<file path="src/rtl/brent_kung_16bit.sv">
// Registered 16-bit adder with carry-in/carry-out.
// Carries come from a Brent-Kung prefix tree (up-sweep + down-sweep).
module brent_kung_16bit (
  input  logic        clk,
  input  logic        rst_n,
  input  logic [15:0] a,
  input  logic [15:0] b,
  input  logic        Cin,
  input  logic        in_valid,
  output logic [15:0] Sum,
  output logic        Cout,
  output logic        out_valid
);

  logic [15:0] p;
  logic [15:0] g;
  logic [15:0] c;
  logic [15:0] s;
  logic        g0;

  logic [7:0]  g1;
  logic [7:1]  p1;
  logic [3:0]  g2;
  logic [3:1]  p2;
  logic [1:0]  g3;
  logic        p3;
  logic        g4;

  logic d2, d4, d5, d6, d8, d9;
  logic d10, d11, d12, d13, d14;

  assign p  = a ^ b;
  assign g  = a & b;
  assign g0 = g[0] | (p[0] & Cin);

  // Groups rooted at bit 0 only ever need G
  assign g1[0] = g[1] | (p[1] & g0);

  for (genvar k = 1; k < 8; k++) begin : gen_l1
    assign g1[k] = g[2*k+1] | (p[2*k+1] & g[2*k]);
    assign p1[k] = p[2*k+1] & p[2*k];
  end

  assign g2[0] = g1[1] | (p1[1] & g1[0]);

  for (genvar k = 1; k < 4; k++) begin : gen_l2
    assign g2[k] = g1[2*k+1] | (p1[2*k+1] & g1[2*k]);
    assign p2[k] = p1[2*k+1] & p1[2*k];
  end

  assign g3[0] = g2[1] | (p2[1] & g2[0]);
  assign g3[1] = g2[3] | (p2[3] & g2[2]);
  assign p3    = p2[3] & p2[2];
  assign g4    = g3[1] | (p3 & g3[0]);

  assign d11 = g2[2] | (p2[2] & g3[0]);

  assign d5  = g1[2] | (p1[2] & g2[0]);
  assign d9  = g1[4] | (p1[4] & g3[0]);
  assign d13 = g1[6] | (p1[6] & d11);

  assign d2  = g[2]  | (p[2]  & g1[0]);
  assign d4  = g[4]  | (p[4]  & g2[0]);
  assign d6  = g[6]  | (p[6]  & d5);
  assign d8  = g[8]  | (p[8]  & g3[0]);
  assign d10 = g[10] | (p[10] & d9);
  assign d12 = g[12] | (p[12] & d11);
  assign d14 = g[14] | (p[14] & d13);

  assign c = {d14, d13, d12, d11,
              d10, d9,  d8,  g3[0],
              d6,  d5,  d4,  g2[0],
              d2,  g1[0], g0, Cin};

  assign s = p ^ c;

  always_ff @(posedge clk or negedge rst_n) begin
    if (!rst_n) begin
      Sum       <= 16'h0000;
      Cout      <= 1'b0;
      out_valid <= 1'b0;
    end else begin
      out_valid <= in_valid;
      if (in_valid) begin
        Sum  <= s;
        Cout <= g4;
      end
    end
  end

endmodule

</file>
<file path="config.mk">
export PLATFORM = ihp-sg13g2
export DESIGN_NAME = brent_kung_16bit
export DESIGN_NICKNAME = d
export VERILOG_FILES = /design/src/rtl/brent_kung_16bit.sv
export SDC_FILE = /design/constraint.sdc
export NUM_CORES = 1
export LEC_CHECK = 0
export BUFFER_PORTS_ARGS = -buffer_cell sg13g2_buf_2
export CORE_UTILIZATION = 25
export DETAILED_ROUTE_END_ITERATION = 8
export PLACE_DENSITY_LB_ADDON = 0.2
export RECOVER_POWER = 25
export SLEW_MARGIN = 25
export SYNTH_ARGS = -nofsm -noshare
export SYNTH_HDL_FRONTEND = slang
export SYNTH_SLANG_ARGS = --single-unit
</file>
<file path="constraint.sdc">
create_clock -name clk -period 3.7 [get_ports clk]
set_input_delay 0.74 -clock clk [delete_from_list [all_inputs] [get_ports clk]]
set_output_delay 0.74 -clock clk [all_outputs]
set_load 0.05 [all_outputs]
</file>
==> impl_metrics.ini, run 1 <==
[hold_path]
min_path_type = reg2reg
hp-start = Sum[3]

[sta]
slew_headroom = 0.907
rsz0062_at_grt = no
hold_slack_ns = 0.290
setup_violations = 0
fin_tns_setup_ns = 0
post-route-period-util = 0.567
min_period_ns = 2.10
worstMarginPinSlew_ns = 0.234
hold_viol = 0
finClkSkew_ns = 0
slew_viol_final = 0
setup_ws_ns = 1.60
drv_fanout = 0
clock.fmax_ghz = 0.477

[die]
ioPinCount = 54
fp.coreArea_um2 = 9810
die_width_um = 135
taps = 0
die-area_um2 = 18300
rows = 26
dieHeight_um = 135
start_util = 0.256

[clocking]
clk_latency_ns = 0.18
cts_setup_buffers = 0
cts_sinks = 18
tritoncts = built
hold_buffers = 0
clk_pin_slew_worst_paths_ns = 0.04
htree_levels = 2
cts_buffers = 5
cts_root_buffer = buf_4
clockBufferDepth = 2
post_cts_resized = 0

[routing]
drc = 0
antenna_left = 0
wirelength_um = 5340
vias = 1304
drt-initial-drc-count = 55
dr.pass1.iters = 5
viasPerCell = 5.53
wl_per_cell_um = 22.6

[logic_synthesis]
syn_area_um2 = 2510
ys_seq_area_frac = 0.351
synth_warnings = 1
synthCells = 172
ys_types = 25
synth_seq_cells = 18
synth_nets = 208
syn_avg_cell_area_um2 = 14.6

[cells_and_area]
final_cell_mix = 51 x buf_2, 25 x xnor2_1
fin_cells = 236
final_nets = 272
fillers = 686
area.growth.synth_to_final_pct = 23.5
fin_area_um2 = 3100
final_core_util = 0.316
diodes = 0
multi_input_area_um2 = 1570
regArea_um2 = 882
layout-drive-gt1-share = 0.258
layout_commonest_cell = buf_2

[global_routing]
first_global_vias = 1442
grt_pass1_wl_um = 8650
grt-ovfl-total = 0
grtUsageTotal = 0.0421
antenna_found_initial = 0
grt_max_degree = 9

[setup_path]
worstPathMaxFanout = 5
critPathKind = in2reg
crit_required_ns = 3.77
crit_slowest_cell = nand4_1
r2r_start = Sum[6]
critPathCaptureType = flip-flop
crit_chain = buf_2 -> a21oi_2 -> or3_1 -> a21oi_2 -> nand4_1 -> nand3_1 -> nand4_1 -> a22oi_1 -> o21ai_1 -> a21oi_1 -> mux2_1
worstPathArrival_ns = 2.16
slowest_delay_ns = 0.22
cp-startpoint = b[0]
critPathLaunchType = input port

[placement]
dp.final_hpwl_um = 4540
placed_cell_area_um2 = 3020
io_buffer_count = 53
place_ws_ns = 1.39
place_congestion = 0.494
place_inst = 229

[pwr]
p_leak_nw = 429
power.density_nw_per_um2 = 204
ir_drop_v = 0.00337
finalPower_mw = 0.634

[job]
drv_cap = 0

[run_status]
outcome = finished, final reports clean
## final timing paths
path	cells after the start	slack, ns	to
max in group asynchronous	3	2.34	out_valid
worst min register to register	2	0.29	Sum[3]
min in group asynchronous	1	0.80	Sum[12]
worst max register to register	2	3.27	Sum[6]
worst max-delay path	11	1.60	Cout
worst min-delay path	2	0.29	Sum[3]
## area by class of cell
class / instances / share of cell area
Clock buffer: 5 / 0.0234
Sequential cell: 18 / 0.284
Timing Repair Buffer: 59 / 0.168
Multi-Input combinational cell: 143 / 0.505
Clock inverter: 2 / 0.00351
Inverter: 9 / 0.0158
## cells in the mapped netlist (all sizes together)
master | number | share of area
a21o | 2 | 0.010
a21oi | 21 | 0.082
a221oi | 2 | 0.012
a22oi | 3 | 0.013
and2 | 1 | 0.0036
buf | 2 | 0.0058
dfrbpq | 18 | 0.35
inv | 9 | 0.020
mux2 | 10 | 0.072
nand2 | 18 | 0.052
nand2b | 1 | 0.0036
nand3 | 11 | 0.040
nand4 | 6 | 0.026
nor2 | 18 | 0.052
nor2b | 2 | 0.0072
nor3 | 5 | 0.018
nor4 | 1 | 0.0087
o21ai | 6 | 0.022
or2 | 3 | 0.012
or3 | 1 | 0.0051
or4 | 1 | 0.0058
xnor2 | 25 | 0.14
xor2 | 6 | 0.035
## critical path, delay by kind of cell
| family | cells | cell delay [ns] |
|---|---|---|
| mux | 1 | 0.10 |
| compound gates | 5 | 0.54 |
| simple gates | 4 | 0.70 |
| buf+inv | 1 | 0.09 |
## report_power, final
group,switching [mW],internal [mW]
Clock,0.0467,0.0513
Sequential,0.0128,0.311
Combinational,0.134,0.0781
## state kept, by name, summed over array words and instances, names as in the netlist
register	flops
out_valid	1
Cout	1
Sum	16
## metal layers
metal	global-route usage	vias to the layer above	routed length, um
Metal1	-	737	-
Metal2	0.0962	565	2730
Metal3	0.0744	2	2580
Metal4	0	0	23
Metal5	0	-	0
## logic make-up (layout without fill, tap and decap cells)
family | Yosys count | after routing | share of synthesized area
buffers and inverters | 11 | 75 | 0.0253
multiplexers | 10 | 10 | 0.0723
AND/OR/NAND/NOR | 68 | 68 | 0.233
XOR/XNOR | 31 | 31 | 0.179
AO/OA/AOI/OAI | 34 | 34 | 0.139
flip-flops | 18 | 18 | 0.351
No activity file was read; power rests on OpenSTA's default activity.
==> run 2, diff against run 1 <==
- clock period: 3.7 -> 2 ns (I/O delays scaled with it)
==> run 2 against run 1 <==
Sequential cell count stayed put; clock skew stayed put; critical path depth stayed put; register-to-register slack worse by 1.7 ns; worst hold slack better by 0.0071 ns; design area stayed put; setup slack worse by 1.4 ns; sequential share of layout area stayed put; global-route usage is 0.073 points higher; final cell count stayed put; largest power group unchanged.
==> impl_metrics.ini, run 2 (same netlist as run 1, synthesis figures left out) <==
[cells_and_area]
regArea_um2 = 882
final_nets = 272
fin_area_um2 = 3100
layout_commonest_cell = buf_2
final_cell_mix = 51 x buf_2, 25 x xnor2_1
final_core_util = 0.316
layout-drive-gt1-share = 0.258
largest_register_ffs = 16
area.growth.synth_to_final_pct = 23.5
diodes = 0
reg_top3 = Sum (16), Cout (1), out_valid (1)
fin_cells = 236
fillers = 704
top_register = Sum
multi_input_area_um2 = 1570

[global_routing]
top_usage_layer = Metal2
grt_util_metal2 = 0.0959
grt_pass1_wl_um = 8590
grtUsageTotal = 0.0429
antenna_found_initial = 0
first_global_vias = 1464
grt-ovfl-total = 0
metal3_usage = 0.0772
metal4_usage = 0
grt_max_degree = 9

[setup_path]
critPathMostFrequentCell = nand4_1
critPathKind = in2reg
crit_chain = buf_2 -> a21oi_2 -> or3_1 -> nand4_1 -> nand4_1 -> nand3_1 -> nand4_1 -> a22oi_1 -> o21ai_1 -> a21oi_1 -> mux2_1
crit_slowest_cell = nand4_1
slowest_delay_ns = 0.24
critPathLaunchType = input port
crit_required_ns = 2.07
worstPathMaxFanout = 5
worstPathArrival_ns = 1.82
critPathCaptureType = flip-flop

[routing]
dr_wl_metal4_um = 24
viasPerCell = 5.48
vias = 1294
wl_metal2_um = 2760
wl_per_cell_um = 23.0
dr.pass1.iters = 3
drc = 0
dr_wl_metal3_um = 2650
wirelength_um = 5440
drt-initial-drc-count = 32
antenna_left = 0

[clocking]
clockBufferDepth = 2
cts_setup_buffers = 0
tritoncts = built
cts_buffers = 5
clk_latency_ns = 0.18
clk_pin_slew_worst_paths_ns = 0.04
post_cts_resized = 0
cts_root_buffer = buf_4
cts_sinks = 18
hold_buffers = 0
htree_levels = 2

[die]
ioPinCount = 54
dieHeight_um = 135
fp.coreArea_um2 = 9810
taps = 0
start_util = 0.256
rows = 26
die_width_um = 135
die-area_um2 = 18300

[sta]
fin_tns_setup_ns = 0
drv_fanout = 0
worstMarginPinSlew_ns = 0.238
hold_viol = 0
post-route-period-util = 0.875
clock.fmax_ghz = 0.571
finClkSkew_ns = 0
slew_headroom = 0.905
rsz0062_at_grt = no
slew_viol_final = 0
setup_violations = 0
min_period_ns = 1.75

[pwr]
power.density_nw_per_um2 = 379
ir_drop_v = 0.00349
p_leak_nw = 424

[job]
drv_cap = 0

[placement]
place_congestion = 0.492
placed_cell_area_um2 = 3020
place_inst = 229
dp.final_hpwl_um = 4570
io_buffer_count = 53

[hold_path]
min_path_type = reg2reg

[run_status]
outcome = finished, final reports clean
run 2: worst max-delay path: cells and delay by family:
family,cells,cell delay (ns)
multiplexers,1,0.10
AND/OR/NAND/NOR,5,0.82
AO/OA/AOI/OAI,4,0.42
buffers and inverters,1,0.08
run 2: power by group:
group          internal, mW  switching (mW)  total, mW
registers             0.576          0.0248      0.601
logic                 0.144           0.247      0.392
clock network        0.0949          0.0865      0.182
run 2: metrics by stage:
stage / power, mW / hold WS (ns) / worst slack (ns)
after floorplan: 0.867 / 0.414 / 0.346
after global placement: 1.01 / 0.282 / 0.0394
after detailed placement: 1.01 / 0.289 / 0.0289
after CTS: 1.19 / 0.301 / 0.217
after global routing: 1.24 / 0.328 / 0.0592
final: 1.17 / 0.297 / 0.249
run 2: layout make-up:
type / instances / area share
Multi-Input combinational cell: 143 / 0.505
Sequential cell: 18 / 0.284
Timing Repair Buffer: 59 / 0.168
Clock buffer: 5 / 0.0234
Inverter: 9 / 0.0158
Clock inverter: 2 / 0.00351
run 2: layer usage:
metal | up-vias | part of all wire
Metal5 | - | 0
Metal4 | 0 | 0.0044
Metal3 | 3 | 0.49
Metal2 | 554 | 0.51
Metal1 | 737 | -
run 2: worst paths after layout:
path,from,to,slack (ns),cells past startpoint
min reg2reg,Sum[3],Sum[3],0.30,2
min,Sum[3],Sum[3],0.30,2
max in group asynchronous,rst_n,out_valid,1.16,2
max reg2reg,Sum[6],Sum[6],1.57,2
max,b[0],Cout,0.25,11
min in group asynchronous,rst_n,Sum[10],0.53,1
==> run 3, diff against run 2 <==
- CTS_BUF_LIST: not set -> sg13g2_buf_2 sg13g2_buf_4 sg13g2_buf_8
- clock period: 2 -> 1.51 ns (I/O delays scaled with it)
==> run 3 against run 2 <==
Sequential power rose by 32%; utilization rose by 6.9 points; sequential cell count did not move; critical path depth rose by 2; global-route usage rose by 0.27 points; the run now ends with negative setup slack unresolved; critical path type unchanged; die area did not move; clock skew did not move; setup slack got worse by 0.29 ns; final cell count rose by 25%.
==> impl_metrics.ini, run 3 (same netlist as run 1, synthesis figures left out) <==
[run_status]
outcome = finished, violations left
violations = negative setup slack

[cells_and_area]
largest_register_ffs = 16
reg_top3 = Sum (16), Cout (1), out_valid (1)
area.growth.synth_to_final_pct = 50.5
layout_commonest_cell = buf_1
layout-drive-gt1-share = 0.267
final_cell_mix = 60 x buf_1, 51 x buf_2, 25 x xnor2_1, 18 x dfrbpq_1
final_nets = 332
diodes = 0
fin_area_um2 = 3780
fillers = 678
final_core_util = 0.385
top_register = Sum

[setup_path]
crit_slowest_cell = nand4_1
critPathLaunchType = input port
critPathCaptureType = flip-flop
critPathKind = in2reg
worstPathArrival_ns = 1.62
crit_required_ns = 1.57
critPathMostFrequentCell = buf_2
slowest_delay_ns = 0.16
crit_chain = buf_2 -> o21ai_1 -> a221oi_1 -> buf_2 -> nand4_1 -> buf_2 -> nand3_1 -> buf_1 -> nand3_1 -> a21oi_2 -> buf_1 -> xnor2_1 -> mux2_1
worstPathMaxFanout = 3

[routing]
dr_wl_metal4_um = 32
wl_per_cell_um = 19.4
dr.pass1.iters = 4
vias = 1459
viasPerCell = 4.93
wirelength_um = 5750
wl_metal2_um = 3060
drc = 0
dr_wl_metal3_um = 2660
antenna_left = 0
drt-initial-drc-count = 34

[pwr]
ir_drop_v = 0.00782
power.density_nw_per_um2 = 429
p_leak_nw = 391

[die]
dieHeight_um = 135
die_width_um = 135
start_util = 0.256
ioPinCount = 54
fp.coreArea_um2 = 9810
die-area_um2 = 18300
taps = 0
rows = 26

[clocking]
cts_root_buffer = buf_4
clockBufferDepth = 2
clk_pin_slew_worst_paths_ns = 0.04
cts_buffers = 5
tritoncts = built
clk_latency_ns = 0.18
htree_levels = 2
hold_buffers = 0
cts_sinks = 18

[sta]
slew_headroom = 0.914
slew_viol_final = 0
worstMarginPinSlew_ns = 0.215
finClkSkew_ns = 0
fin_tns_setup_ns = -0.123
clock.fmax_ghz = 0.643
hold_slack_ns = 0.292
hold_viol = 0
drv_fanout = 0
setup_violations = 4
rsz0062_at_grt = yes
min_period_ns = 1.56
setup_ws_ns = -0.0454
post-route-period-util = 1.03

[placement]
placed_cell_area_um2 = 3370
place_congestion = 0.538
place_ws_ns = -0.254
io_buffer_count = 53
dp.final_hpwl_um = 4760

[global_routing]
grt-ovfl-total = 0
grt_util_metal2 = 0.106
grtUsageTotal = 0.0456
metal3_usage = 0.0792
top_usage_layer = Metal2
grt_max_degree = 9
metal4_usage = 0
first_global_vias = 1633
grt_pass1_wl_um = 9480
antenna_found_initial = 0

[job]
drv_cap = 0

[hold_path]
min_path_type = reg2reg
==> run 3: layer usage <==
| layer | up-vias | part of all wire |
|---|---|---|
| Metal4 | 0 | 0.0056 |
| Metal3 | 8 | 0.46 |
| Metal1 | 855 | - |
| Metal2 | 596 | 0.53 |
| Metal5 | - | 0 |
==> run 3: cell type report <==
class / count / area, um2 / area share
clock buffers: 5 / 72.6 / 0.0192
inverters: 9 / 49.0 / 0.0130
multi-input cells: 143 / 1610 / 0.427
flip-flops and latches: 18 / 882 / 0.233
repair buffers: 119 / 1150 / 0.305
clock inverters: 2 / 10.9 / 0.00288
==> run 3: path summary, 6_finish.rpt <==
check                      startpoint  slack (ns)         to  depth (start not counted)
max                              a[7]       -0.05    Sum[13]                         13
min                            Sum[3]        0.29     Sum[3]                          2
max reg2reg                   Sum[14]        1.10    Sum[14]                          2
min reg2reg                    Sum[3]        0.29     Sum[3]                          2
max in group asynchronous       rst_n        0.78  out_valid                          2
min in group asynchronous       rst_n        0.44     Sum[7]                          1
==> run 3: worst max-delay path, delay by kind of cell <==
kind                   cells  cell delay (ns)
buffers and inverters      5             0.49
AO/OA/AOI/OAI              3             0.31
AND/OR/NAND/NOR            3             0.31
multiplexers               1             0.11
XOR/XNOR                   1             0.09
==> run 3: per-stage QoR <==
step / power (mW) / instances
finish: 1.62 / 296
global route: 1.72 / 296
CTS: 1.62 / 292
detailed placement: 1.36 / 276
global placement: 1.36 / 276
floorplan: 1.15 / 172
==> run 3: what timing repair did <==
| action | in CTS | in global routing |
|---|---|---|
| pin swaps | 11 | 25 |
| resized for setup | 9 | 16 |
| setup buffers | 9 | 24 |
| endpoints found under the setup margin | 4 | 7 |
==> run 3: where the power goes <==
part,total (mW),switching (mW),internal (mW)
Combinational,0.595,0.347,0.248
Clock,0.235,0.109,0.125
Sequential,0.792,0.0295,0.763
Total,1.62,0.485,1.14
